**config.mk**
```make
export PLATFORM = ihp-sg13g2
export DESIGN_NAME = wave_capture_mc
export DESIGN_NICKNAME = d
export VERILOG_FILES = /design/src/rtl/wave_capture_mc.sv
export SDC_FILE = /design/constraint.sdc
export NUM_CORES = 1
export LEC_CHECK = 0
export BUFFER_PORTS_ARGS = -buffer_cell sg13g2_buf_2
export CORE_MARGIN = 20
export CORE_UTILIZATION = 56
export CTS_BUF_LIST = sg13g2_buf_4 sg13g2_buf_8
export CTS_CLUSTER_DIAMETER = 100
export CTS_CLUSTER_SIZE = 8
export DETAILED_ROUTE_END_ITERATION = 8
export PLACE_DENSITY = 0.83
export SYNTH_ARGS = -nofsm -noshare
export SYNTH_HDL_FRONTEND = slang
export SYNTH_SLANG_ARGS = --single-unit
```
**constraint.sdc**
```tcl
create_clock -name clk -period 1.7 [get_ports clk]
set_clock_uncertainty 0.2 [all_clocks]
set_input_delay 0.255 -clock clk [delete_from_list [all_inputs] [get_ports clk]]
set_output_delay 0.255 -clock clk [all_outputs]
set_load 0.05 [all_outputs]
```
**src/rtl/wave_capture_mc.sv**
```systemverilog
// Multi-channel zero-crossing capture engine writing frames into a ping-pong waveform RAM.
// Latency: first RAM write one cycle after the storing strobe, then one channel per cycle.
// No backpressure: strobes arriving during a write burst are dropped and flagged on sticky overrun.
module wave_capture_mc #(
    parameter int NUM_CH       = 2,
    parameter int SAMPLE_W     = 16,
    parameter int OUT_W        = 8,
    parameter int DEPTH_LOG2   = 8,
    parameter int AUTO_TIMEOUT = 1024,
    localparam int CH_W        = (NUM_CH > 1) ? $clog2(NUM_CH) : 1,
    localparam int AW          = 1 + CH_W + DEPTH_LOG2
) (
    input  logic                       clk,
    input  logic                       reset,
    input  logic                       new_sample_ready,
    input  logic [NUM_CH*SAMPLE_W-1:0] new_sample_in,
    input  logic [1:0]                 trig_mode,
    input  logic [CH_W-1:0]            trig_ch,
    input  logic                       wave_display_idle,
    output logic [AW-1:0]              write_address,
    output logic                       write_enable,
    output logic [OUT_W-1:0]           write_sample,
    output logic                       read_index,
    output logic                       capturing,
    output logic                       overrun
);
    localparam int TO_W = (AUTO_TIMEOUT > 1) ? $clog2(AUTO_TIMEOUT) : 1;

    typedef enum logic [1:0] {S_ARMED, S_ACTIVE, S_WAIT} state_t;

    state_t                state_q, state_d;
    logic [CH_W-1:0]       ch_q, trig_sel, burst_ch, next_ch;
    logic [DEPTH_LOG2-1:0] sample_index, burst_index, store_idx;
    logic [TO_W-1:0]       timeout_cnt;
    logic                  prev_msb, cur_msb, last_write;
    logic                  trigger, store, drop, flip;
    logic [OUT_W-1:0]      cur_off [NUM_CH];
    logic [OUT_W-1:0]      lat_off [NUM_CH];
    logic                  unused_sample_lsbs;

    // Two's complement to offset binary is just an MSB flip of the kept top bits.
    function automatic logic [OUT_W-1:0] to_offset(input logic [OUT_W-1:0] t);
        return t ^ (OUT_W'(1) << (OUT_W - 1));
    endfunction

    always_comb begin
        for (int c = 0; c < NUM_CH; c++) begin
            cur_off[c] = to_offset(new_sample_in[c*SAMPLE_W + SAMPLE_W - 1 -: OUT_W]);
        end
    end

    // Only the top OUT_W bits of each sample are stored.
    assign unused_sample_lsbs = ^new_sample_in;

    // The trigger channel follows trig_ch only while armed; elsewhere the armed choice is held.
    assign trig_sel   = (state_q != S_ARMED) ? ch_q :
                        (int'(trig_ch) < NUM_CH) ? trig_ch : '0;
    assign cur_msb    = ~cur_off[trig_sel][OUT_W-1];
    assign last_write = write_enable && (burst_ch == CH_W'(NUM_CH - 1));
    assign next_ch    = burst_ch + 1'b1;
    assign store_idx  = (state_q == S_ARMED) ? '0 : sample_index;
    assign capturing  = (state_q == S_ACTIVE);

    always_ff @(posedge clk or negedge reset) begin
        if (!reset) begin
            state_q <= S_ARMED;
        end else begin
            state_q <= state_d;
        end
    end

    always_comb begin
        state_d = state_q;
        trigger = 1'b0;
        store   = 1'b0;
        drop    = 1'b0;
        flip    = 1'b0;
        case (state_q)
            S_ARMED: begin
                case (trig_mode)
                    2'd0:    trigger = prev_msb & ~cur_msb;
                    2'd1:    trigger = ~prev_msb & cur_msb;
                    2'd2:    trigger = 1'b1;
                    default: trigger = (prev_msb & ~cur_msb) |
                                       (timeout_cnt == TO_W'(AUTO_TIMEOUT - 1));
                endcase
                trigger = trigger & new_sample_ready;
                if (trigger) begin
                    store   = 1'b1;
                    state_d = S_ACTIVE;
                end
            end
            S_ACTIVE: begin
                if (new_sample_ready) begin
                    if (write_enable) begin
                        drop = 1'b1;
                    end else begin
                        store = 1'b1;
                    end
                end
                if (last_write && (burst_index == '1)) begin
                    state_d = S_WAIT;
                end
            end
            S_WAIT: begin
                if (wave_display_idle) begin
                    flip    = 1'b1;
                    state_d = S_ARMED;
                end
            end
            default: state_d = S_ARMED;
        endcase
    end

    always_ff @(posedge clk or negedge reset) begin
        if (!reset) begin
            ch_q          <= '0;
            prev_msb      <= 1'b0;
            timeout_cnt   <= '0;
            sample_index  <= '0;
            burst_index   <= '0;
            burst_ch      <= '0;
            read_index    <= 1'b0;
            overrun       <= 1'b0;
            write_enable  <= 1'b0;
            write_address <= '0;
            write_sample  <= '0;
            for (int c = 0; c < NUM_CH; c++) begin
                lat_off[c] <= '0;
            end
        end else begin
            if (state_q == S_ARMED) begin
                ch_q <= trig_sel;
            end
            if (new_sample_ready) begin
                prev_msb <= cur_msb;
            end
            if (state_q != S_ARMED) begin
                timeout_cnt <= '0;
            end else if (new_sample_ready && !trigger) begin
                timeout_cnt <= timeout_cnt + 1'b1;
            end
            if (flip) begin
                read_index <= ~read_index;
            end
            if (drop) begin
                overrun <= 1'b1;
            end
            // Channel 0 goes out straight from the input; the rest come from the latch.
            if (store) begin
                lat_off       <= cur_off;
                sample_index  <= store_idx + 1'b1;
                burst_index   <= store_idx;
                burst_ch      <= '0;
                write_enable  <= 1'b1;
                write_address <= {~read_index, CH_W'(0), store_idx};
                write_sample  <= cur_off[0];
            end else if (write_enable && !last_write) begin
                burst_ch      <= next_ch;
                write_address <= {~read_index, next_ch, burst_index};
                write_sample  <= lat_off[next_ch];
            end else begin
                write_enable  <= 1'b0;
            end
        end
    end
endmodule

```
# After elaboration in Yosys (flattened, before gate mapping)

Cells that the tools add are included.

Bits in registers: 68
Input bits: 39
Output and inout bits: 22
Word-level logic and storage cells: 86

Add/sub/neg operators: 3
Order comparisons: 2
Equal/unequal tests: 10
Muxes and demuxes: 34
Bitwise operators: 11
Reductions and logical operators: 12

Operators with widths:

| kind                                                                  | count |
|---|---|
| 8-bit two-way mux                                                     | 9 |
| 10-bit two-way mux                                                    | 4 |
| 1-bit two-way mux                                                     | 15 |
| 10-bit by 1-bit adder with 10-bit output, second input constant       | 1 |
| 10-bit equality test, second input constant                           | 1 |
| 8-bit by 1-bit adder with 8-bit output, second input constant         | 1 |
| 8-bit equality test, second input constant                            | 1 |
| 2-bit two-way mux                                                     | 3 |
| 2-bit case mux with 3 select lines                                    | 1 |
| 2-bit nonzero test                                                    | 3 |
| 1-bit NOT                                                             | 5 |
| 2-bit by 1-bit equality test with 1-bit output, second input constant | 2 |
| 2-bit equality test, second input constant                            | 2 |
| 2-bit >= comparator, second input constant                            | 2 |
| 1-bit logical AND                                                     | 4 |
| 2-bit logical NOT                                                     | 2 |
| 2-bit by 1-bit != test with 1-bit output, second input constant       | 2 |
| 2-bit != test, second input constant                                  | 2 |
| 1-bit NOT with 2-bit output                                           | 2 |
| 1-bit AND                                                             | 3 |
| 1-bit case mux with 3 select lines                                    | 1 |
| 3-bit AND reduction                                                   | 1 |
| 1-bit logical NOT                                                     | 2 |
| 1-bit case mux with 2 select lines                                    | 1 |
| 2 further kinds                                                       | 2 |

# Depth between registers and ports, before layout

Gate-level depths: netlist of run 1.

Depth in word-level cells: 16
Gate-level depth with buffers: 9
Gate-level depth less buffers: 6

# Least setup slack after synthesis of run 1

OpenSTA, ideal clock, no wires.

Kind: reg-to-reg
From: register state_q[0]
To: register write_address[9]
Library setup time: 131 ps
Arrival: 1361 ps
Data required time: 1369 ps
Setup slack: 7 ps
Stages on the path, launching flop included: 9
Path buffers: 2
Period minus slack after synthesis: 1693 ps
Path through: dfrbpq_1 nor2b_1 nand2_1 nor2_1 nor4_1 buf_4 and2_1 buf_4 o21ai_1

Elaborated cells between the ends (all ways): 19
Classes of those cells: eq/ne (1); mux (9); bitwise (6); reduce/logical (3)

RTL lines:

| what                                                     | line | text |
|---|---|---|
| start, declared                                          | 31   | `state_t state_q, state_d;` |
| start signal, assigned                                   | 68   | `state_q <= state_d;` |
| 2-bit by 1-bit equality test with 1-bit output *         | n/a  |  |
| net capturing                                            | 24   | `output logic capturing,` |
| 1-bit case mux with 2 select lines *                     | 78   | `case (state_q)` |
| 10-bit two-way mux or 2-bit nonzero test (tied branches) | n/a  |  |
| end signal, assigned                                     | 156  | `write_address <= {~read_index, CH_W'(0), store_idx};` |
| end signal, assigned                                     | 160  | `write_address <= {~read_index, next_ch, burst_index};` |
| end, declared                                            | 20   | `output logic [AW-1:0] write_address,` |

Mark *: on every way through the listed nets, which the timed path passes. The rest lies on a longest branch. The select of a mux whose other input is x is not followed.
A chain may end at the register's enable or synchronous reset.

# Worst setup path in the final report of run 1

From: input port trig_ch
To: register write_address[1]

Word-level cells in the longest chain between the ends: 13
Elaborated cells between the ends (all ways): 16
Classes of those cells: mux (9); bitwise (6); reduce/logical (1)

RTL lines:

| what                                                     | line       | text |
|---|---|---|
| start, declared                                          | 18         | `input logic [CH_W-1:0] trig_ch,` |
| 1-bit two-way mux *                                      | 56         | `assign trig_sel = (state_q != S_ARMED) ? ch_q :` |
| 1-bit NOT with 2-bit output (implied by the code) *      | 58         | `assign cur_msb = ~cur_off[trig_sel][OUT_W-1];` |
| 8-bit two-way mux (implied by the code) * (3 in series)  | 58         |  |
| 1-bit AND or 1-bit NOT (tied branches)                   | 81, 84, 58 |  |
| 1-bit OR or 1-bit AND (tied branches)                    | 84, 82     |  |
| 1-bit case mux with 3 select lines *                     | 80         | `case (trig_mode)` |
| 1-bit two-way mux *                                      | 78         |  |
| 1-bit AND *                                              | 87         | `trigger = trigger & new_sample_ready;` |
| 1-bit two-way mux *                                      | 88         | `if (trigger) begin` |
| 1-bit case mux with 2 select lines *                     | 78         |  |
| 10-bit two-way mux or 2-bit nonzero test (tied branches) | n/a        |  |

Every way passes the cells marked *; elsewhere a longest branch is shown, timed or not. The select of a mux whose other input is x is not followed.

==> results of run 1 <==
repair_timing:
item	in CTS	in global routing
gates cloned	0	0
gates resized for setup	1	5
hold endpoints to repair	23	0
setup endpoints to repair	1	11
hold buffers	20	0
pin swaps	0	0
sequential cells by signal, summed over array words and instances, names as in the netlist:
register       flops
burst_index        8
lat_off            8
timeout_cnt       10
prev_msb           1
sample_index       8
write_enable       1
state_q            2
ch_q               1
overrun            1
write_address     10
read_index         1
write_sample       8
layout make-up:
class	count	area [um2]	area share, %
flip-flops and latches	59	2890	45.2
clock inverters	5	27.2	0.425
inverters	16	87.1	1.36
multi-input cells	193	2000	31.3
clock buffers	17	392	6.13
repair buffers	98	1000	15.6
stage by stage:
step | std cells | hold slack, ns | cell area (um2) | setup slack [ns]
after floorplan | 284 | 0.0641 | 5180 | 0.00736
after global placement | 346 | 0.0726 | 5640 | 0.0831
after detailed placement | 346 | 0.0786 | 5640 | 0.0182
after CTS | 388 | 0.0871 | 6380 | 0.0166
after global routing | 388 | 0.108 | 6400 | 0.00154
final | 388 | 0.0863 | 6400 | 0.0536
cell usage after synthesis:
| library cell | count | area (um2) |
|---|---|---|
| nand3_1 | 6 | 54.4 |
| a221oi_1 | 1 | 14.5 |
| nor3_1 | 5 | 45.4 |
| a21oi_2 | 1 | 14.5 |
| or2_1 | 3 | 27.2 |
| and3_1 | 2 | 25.4 |
| nor2b_1 | 5 | 45.4 |
| buf_1 | 7 | 50.8 |
| xnor2_1 | 2 | 29.0 |
| nor4_1 | 2 | 21.8 |
| a22oi_1 | 8 | 86.8 |
| nand4_1 | 6 | 65.3 |
| a21o_1 | 5 | 63.5 |
| inv_1 | 16 | 87.1 |
| nand2_1 | 38 | 276 |
| or3_1 | 2 | 25.4 |
| buf_4 | 5 | 72.6 |
| nor2_1 | 14 | 102 |
| xor2_1 | 1 | 14.5 |
| mux2_1 | 23 | 417 |
| nand2b_1 | 8 | 72.6 |
| buf_8 | 3 | 70.8 |
| or4_1 | 6 | 87.1 |
| dfrbpq_1 | 59 | 2890 |
| a21oi_1 | 15 | 136 |
| buf_2 | 1 | 9.07 |
| o21ai_1 | 32 | 290 |
| and2_1 | 5 | 45.4 |
| nand3b_1 | 3 | 38.1 |
critical path: cells and delay by family:
family / cells / cell delay [ns]
buffers and inverters: 4 / 0.75
AND/OR/NAND/NOR: 4 / 0.43
AO/OA/AOI/OAI: 2 / 0.21
worst max path at each step:
stage	startpoint	end	cells past startpoint
after detailed placement	state_q[1]	timeout_cnt[6]	8
after floorplan	state_q[0]	write_address[9]	8
after CTS	new_sample_in[15]	timeout_cnt[6]	10
after global routing	trig_ch	write_address[1]	10
final	trig_ch	write_address[1]	10
after global placement	state_q[1]	timeout_cnt[4]	8
report_power, final:
group,internal [mW],switching [mW]
combinational,0.644,0.951
clock,0.717,0.407
sequential,2.51,0.202
total,3.87,1.56
per-layer routing:
metal	routed length [um]	track usage, %
Metal5	0	0
Metal4	124	0
Metal3	4230	11.8
Metal2	5160	18.9
kinds of logic after synthesis:
group,Yosys count,synth area share [%]
xor+xnor,3,0.841
mux,23,8.06
compound gates,62,11.7
simple gates,105,18.0
buf+inv,32,5.61
flops,59,55.8
==> results_dict.tcl, run 1 <==
set metrics [dict create \
    fillCellCount 366 \
    final_common_cell "dfrbpq_1" \
    crit_slowest_cell "dlygate4sd3_1" \
    place_congestion 0.522 \
    grt_pass1_vias 2489 \
    fin_tns_setup_ns 0 \
    yosys.cell_types.count 29 \
    track_usage_pct 7.46 \
    slew_violations 0 \
    antenna_found_initial 0 \
    end_kind "flop" \
    ant_nets 0 \
    globalRoute.totalOverflow 0 \
    io_pins 61 \
    cp_cell_sequence "dlygate4sd3_1, buf_2, nand2b_1, a21oi_1, nor4_1, nor4_1, buf_2, and2_1, buf_1, a22oi_1" \
    antenna_cells 0 \
    drive_gt1_share_pct 18.6 \
    num_vias 2363 \
    dieArea_um2 18500 \
    routedWlPerCell_um 24.5 \
    rr_endpoint "write_address[1]" \
    failed_checks "fanout limit" \
    numCtsBuffers 17 \
    maxCapViolations 0 \
    most-common-layout-cells "59 x dfrbpq_1, 51 x buf_2, 38 x nand2_1" \
    synth-seq-cells 59 \
    core_area_um2 8710 \
    crit_fanout 8 \
    fanout_violations 1 \
    p_leak_nw 196 \
    place_hpwl_mm 6.83 \
    tightest_slew_ns 0.247 \
    grt_pass1_wl_mm 15.1 \
    cts_tree "built" \
    worstHoldStart "lat_off[7]" \
    crit_arrival_ns 1.65 \
    fmaxAchievable_ghz 0.607 \
    initial_core_util_pct 59.5 \
    synth.net_count 323 \
    drt_pass1_iterations 4 \
    hold_class "flop to flop" \
    clkLatencyLatePin_ns 0.33 \
    root_buffer "buf_4" \
    syn_avg_cell_area_um2 18.2 \
    worstHoldEndpoint "lat_off[7]" \
    drt_iter0_drc 132 \
    period_share_pct 96.8 \
    nWellTaps 0 \
    wl_mm 9.52 \
    clock-sinks 59 \
    whs_path_depth 2 \
    hold_viol 0 \
    drc 0 \
    timing.rr.start "state_q[1]" \
    critPathRequiredTime_ns 1.71 \
    die_w_um 136 \
    max_slew_margin_pct 90.1 \
    syn_to_final_growth_pct 23.5 \
    rsz0062_at_grt "false" \
    cts_buffer_depth 2 \
    power.density_nw_per_um2 849 \
    row_count 24 \
    h-tree-depth 4 \
    setup_violations 0 \
    worst-r2r-cell-count 8 \
    ff2ff_setup_slack_ns 0.14 \
    syn-cell-area_um2 5180 \
    clk_pin_slew_worst_paths_ns 0.03 \
    timing.final.crit_period_ns 1.65 \
    fp.dieH_um 136 \
    cp-start-kind "input pin" \
    port_buffers 44 \
    ys_seq_area_share_pct 55.8 \
    num-nets-final 424 \
    max_stage_delay_ns 0.36 \
    syn_inst 284 \
    fin_util_pct 73.5 \
    grt_max_degree 17 \
    ir_drop_mv 7.82 \
    run_status "finished with violations" \
    worstSetupPathType "input pin to flop" \
    cts_setup_buffers 0 \
    power.total_mw 5.43 \
    via_per_inst 6.09 \
    ys_warn_count 1 \
]
(Power assumes the default switching activity.)
==> inputs of run 2 (changes only) <==
CELL_PAD_IN_SITES_DETAIL_PLACEMENT = 1   (was default)
CELL_PAD_IN_SITES_GLOBAL_PLACEMENT = 1   (was default)
CORE_UTILIZATION = 45   (was 56)
PLACE_DENSITY = 0.91   (was 0.83)
==> run 2 against run 1 <==
Net effect:
- the run still ends with fanout limit unresolved
- via count is 10% higher
- sequential share of layout area shrank 0.59 points
- highest routed layer unchanged
- core utilization down 14 points
- sequential cell count did not move
- wire length increased by 39%
- register-to-register slack got worse by 0.07 ns
==> results_dict.tcl, run 2 (same netlist as run 1, synthesis figures left out) <==
set metrics [dict create \
    maxCapViolations 0 \
    grt_pass1_wl_mm 20.2 \
    crit_fanout 8 \
    hold_class "input pin to flop" \
    period_share_pct 99.0 \
    timing.final.crit_period_ns 1.68 \
    hold_viol 0 \
    path_buf_inv 4 \
    cp_top_family "buffers and inverters" \
    antenna_found_initial 0 \
    failed_checks "fanout limit" \
    routedWlPerCell_um 34.1 \
    grt_max_degree 17 \
    root_buffer "buf_4" \
    row_count 27 \
    critPathRequiredTime_ns 1.70 \
    fin_util_pct 59.3 \
    drt_iter0_drc 195 \
    grt_pass1_vias 2630 \
    wl_mm 13.3 \
    most-common-layout-cells "59 x dfrbpq_1, 50 x buf_2, 38 x nand2_1" \
    cts_tree "built" \
    fp.dieH_um 147 \
    worstSetupPathType "input pin to flop" \
    clock-sinks 59 \
    end_kind "flop" \
    drive_gt1_share_pct 20.3 \
    drc 0 \
    track_usage_pct 8.57 \
    setup_violations 0 \
    place_congestion 0.511 \
    port_buffers 44 \
    initial_core_util_pct 47.4 \
    p_leak_nw 286 \
    fmaxAchievable_ghz 0.594 \
    numCtsBuffers 17 \
    place_hpwl_mm 7.85 \
    run_status "finished with violations" \
    cts_buffer_depth 2 \
    via_per_inst 6.69 \
    cp_cell_sequence "dlygate4sd3_1, buf_2, nand2b_1, a21o_1, a21oi_1, nor4_2, buf_4, buf_1, o21ai_1, a22oi_1" \
    slew_violations 0 \
    fanout_violations 1 \
    ant_nets 0 \
    num_vias 2602 \
    power.total_mw 5.70 \
    io_pins 61 \
    globalRoute.totalOverflow 0 \
    die_w_um 147 \
    cp-start-kind "input pin" \
    antenna_cells 0 \
    clkLatencyLatePin_ns 0.33 \
    crit_slowest_cell "dlygate4sd3_1" \
    max_slew_margin_pct 89.5 \
    max_stage_delay_ns 0.37 \
    tightest_slew_ns 0.263 \
    drt_pass1_iterations 4 \
    h-tree-depth 4 \
    clk_pin_slew_worst_paths_ns 0.03 \
    crit_arrival_ns 1.68 \
    power.density_nw_per_um2 879 \
    final_common_cell "dfrbpq_1" \
    nWellTaps 0 \
    syn_to_final_growth_pct 25.2 \
    dieArea_um2 21700 \
    top_regs "timeout_cnt: 10 flops, write_address: 10 flops" \
    ir_drop_mv 8.50 \
    core_area_um2 10900 \
    num-nets-final 425 \
]
==> run 2: layout make-up <==
| type | count | area (um2) |
|---|---|---|
| clock inverters | 5 | 27.2 |
| multi-input cells | 193 | 2020 |
| inverters | 16 | 87.1 |
| flip-flops and latches | 59 | 2890 |
| repair buffers | 99 | 1060 |
| fillers | 692 | 4440 |
| clock buffers | 17 | 392 |
==> run 2: per-layer routing <==
metal / vias to the layer above / wire [um] / track usage, % / part of all wire (%)
Metal1: 1244 / - / - / -
Metal5: - / 0 / 0 / 0
Metal4: 0 / 731 / 0.235 / 5.5
Metal3: 90 / 4960 / 11.0 / 37
Metal2: 1268 / 7570 / 24.8 / 57
==> run 2: worst paths after layout <==
path	cells past startpoint	slack, ns	start	end
setup / recovery	10	0.02	new_sample_in[15]	write_address[1]
hold / removal	3	0.02	new_sample_ready	overrun
setup reg to reg	8	0.07	state_q[1]	write_address[1]
hold reg to reg	2	0.10	burst_index[3]	burst_index[3]
max in group asynchronous	4	0.49	reset	timeout_cnt[5]
min in group asynchronous	2	0.29	reset	burst_index[2]
==> run 2: timing repair <==
| action | 4_1_cts | 5_1_grt |
|---|---|---|
| resized for setup | 0 | 8 |
| hold buffers | 19 | 0 |
| endpoints found under the setup margin | 0 | 45 |
| endpoints found under the hold margin | 20 | 0 |
| setup buffers | 0 | 4 |
==> run 2: worst reg2reg max path, delay by kind of cell, from the launching register on <==
kind	cells	stage delay (ns)
AOI/OAI and AO/OA	1	0.09
and+or+nand+nor	5	0.75
buffers and inverters	2	0.23
DFF	1	0.23
==> run 2: report_power, final <==
part	internal [mW]	switching, mW
logic	0.717	1.07
clock network	0.717	0.438
registers	2.51	0.244
total	3.94	1.76
==> run 2: metrics by stage <==
stage               TNS, ns  hold slack, ns  cells  cell area (um2)  setup WS (ns)
floorplan                 0          0.0641    284             5180        0.00736
finish                    0          0.0194    389             6480         0.0173
global route         -0.229          0.0348    389             6480        -0.0298
CTS                       0          0.0144    385             6420        0.00666
global placement          0          0.0738    344             5690         0.0827
detailed placement        0          0.0841    344             5690         0.0307
==> inputs of run 3 (changes only) <==
--- a/config.mk
+++ b/config.mk
@@ -16,4 +16,5 @@
 export DETAILED_ROUTE_END_ITERATION = 8
 export PLACE_DENSITY = 0.91
+export RECOVER_POWER = 25
 export SYNTH_ARGS = -nofsm -noshare
 export SYNTH_HDL_FRONTEND = slang
==> constraint.sdc (replaced) <==
create_clock -name clk -period 1.7 [get_ports clk]
set_clock_uncertainty 0.2 [all_clocks]
set_input_delay 0.255 -clock clk [delete_from_list [all_inputs] [get_ports clk]]
set_output_delay 0.255 -clock clk [all_outputs]
set_load 0.01 [all_outputs]
==> run 3 against run 2 <==
Net effect:
- the run still ends with fanout limit unresolved
- sequential cell count did not move
- global-route usage is the same
- sequential power is essentially flat
- die area did not move
- worst hold slack gained 0.0012 ns
- wire length about the same
- critical path type unchanged
==> results_dict.tcl, run 3 (same netlist as run 1, synthesis figures left out) <==
set metrics [dict create \
    syn_to_final_growth_pct 25.1 \
    ir_drop_mv 7.72 \
    setup_violations 0 \
    fmaxAchievable_ghz 0.592 \
    run_status "finished with violations" \
    ant_nets 0 \
    nWellTaps 0 \
    track_usage_pct 8.57 \
    core_area_um2 10900 \
    clock-sinks 59 \
    cts_buffer_depth 2 \
    maxCapViolations 0 \
    routedWlPerCell_um 34.1 \
    dieArea_um2 21700 \
    worstSetupPathType "input pin to flop" \
    power.total_mw 5.36 \
    drt_pass1_iterations 5 \
    p_leak_nw 286 \
    max_slew_margin_pct 89.4 \
    numCtsBuffers 17 \
    clk_pin_slew_worst_paths_ns 0.03 \
    most-common-layout-cells "59 x dfrbpq_1, 46 x buf_2, 38 x nand2_1" \
    grt_max_degree 17 \
    timing.final.crit_period_ns 1.69 \
    fin_tns_setup_ns 0 \
    fillCellCount 695 \
    drc 0 \
    fp.dieH_um 147 \
    via_per_inst 6.72 \
    drt_iter0_drc 188 \
    critPathRequiredTime_ns 1.70 \
    cp-start-kind "input pin" \
    period_share_pct 99.3 \
    crit_arrival_ns 1.68 \
    power.density_nw_per_um2 828 \
    top_regs "timeout_cnt: 10 flops, write_address: 10 flops" \
    num-nets-final 425 \
    drive_gt1_share_pct 19.3 \
    root_buffer "buf_4" \
    place_hpwl_mm 7.85 \
    globalRoute.totalOverflow 0 \
    clkLatencyLatePin_ns 0.33 \
    h-tree-depth 4 \
    initial_core_util_pct 47.4 \
    io_pins 61 \
    grt_pass1_wl_mm 20.2 \
    cts_tree "built" \
    place_congestion 0.511 \
    fanout_violations 1 \
    grt_pass1_vias 2630 \
    final_common_cell "dfrbpq_1" \
    max_stage_delay_ns 0.37 \
    crit_slowest_cell "dlygate4sd3_1" \
    failed_checks "fanout limit" \
    antenna_found_initial 0 \
    hold_class "input pin to flop" \
    num_vias 2613 \
    wl_mm 13.3 \
    end_kind "flop" \
    crit_fanout 8 \
    antenna_cells 0 \
    tightest_slew_ns 0.265 \
    port_buffers 44 \
    slew_violations 0 \
    hold_viol 0 \
    cp_cell_sequence "dlygate4sd3_1, buf_2, nand2b_1, a21o_1, a21oi_1, nor4_2, buf_4, buf_1, o21ai_1, a22oi_1" \
    die_w_um 147 \
    row_count 27 \
]
[run 3: cell count changes in the layout (fill, tap and decap cells not counted)]
cell | before | now
buf_1 | 24 | 28
buf_2 | 50 | 46
[run 3: worst paths after layout]
| path | slack (ns) | start | cells past startpoint | end |
|---|---|---|---|---|
| setup / recovery | 0.01 | new_sample_in[15] | 10 | write_address[1] |
| hold reg to reg | 0.10 | write_address[6] | 2 | write_address[6] |
| setup reg to reg | 0.06 | state_q[1] | 8 | write_address[1] |
| max in group asynchronous | 0.40 | reset | 4 | lat_off[2] |
| min in group asynchronous | 0.34 | reset | 2 | burst_index[2] |
| hold / removal | 0.02 | new_sample_ready | 3 | overrun |
[run 3: area by class of cell]
type	instances	area [um2]	share of cell area, %
sequential	59	2890	44.6
multi-input combinational	193	2020	31.3
timing repair buffer	99	1050	16.3
clock buffer	17	392	6.05
inverter	16	87.1	1.34
clock inverter	5	27.2	0.420
[run 3: repair_timing]
item | in CTS | in global routing
endpoints found under the setup margin | 0 | 45
hold buffers | 19 | 0
endpoints found under the hold margin | 20 | 0
resized for setup | 0 | 8
setup buffers | 0 | 4
[run 3: report_power, final]
part / switching, mW / internal [mW]
logic: 0.751 / 0.706
registers: 0.246 / 2.51
clock network: 0.432 / 0.717
total: 1.43 / 3.93
[run 3: critical path: cells and delay by family]
kind | cells | cell delay, ns
compound gates | 4 | 0.43
buf+inv | 4 | 0.80
simple gates | 2 | 0.19
[run 3: routing by layer]
| layer | track usage, % | vias up | wire length (um) |
|---|---|---|---|
| Metal4 | 0.235 | 2 | 647 |
| Metal5 | 0 | - | 15 |
| Metal2 | 24.8 | 1272 | 7610 |
| Metal3 | 11.0 | 97 | 4970 |
| Metal1 | - | 1242 | - |
[run 3: per-stage QoR]
step	hold WS (ns)	worst slack, ns	cell area [um2]	std cells	util [%]
4_1_cts	0.0144	0.00666	6420	385	58.7
3_3_place_gp	0.0738	0.0827	5690	344	52.1
3_5_place_dp	0.0841	0.0307	5690	344	52.1
5_1_grt	0.0348	-0.0298	6480	389	59.3
6_report	0.0207	0.0119	6480	389	59.3
2_1_floorplan	0.0641	0.217	5180	284	-
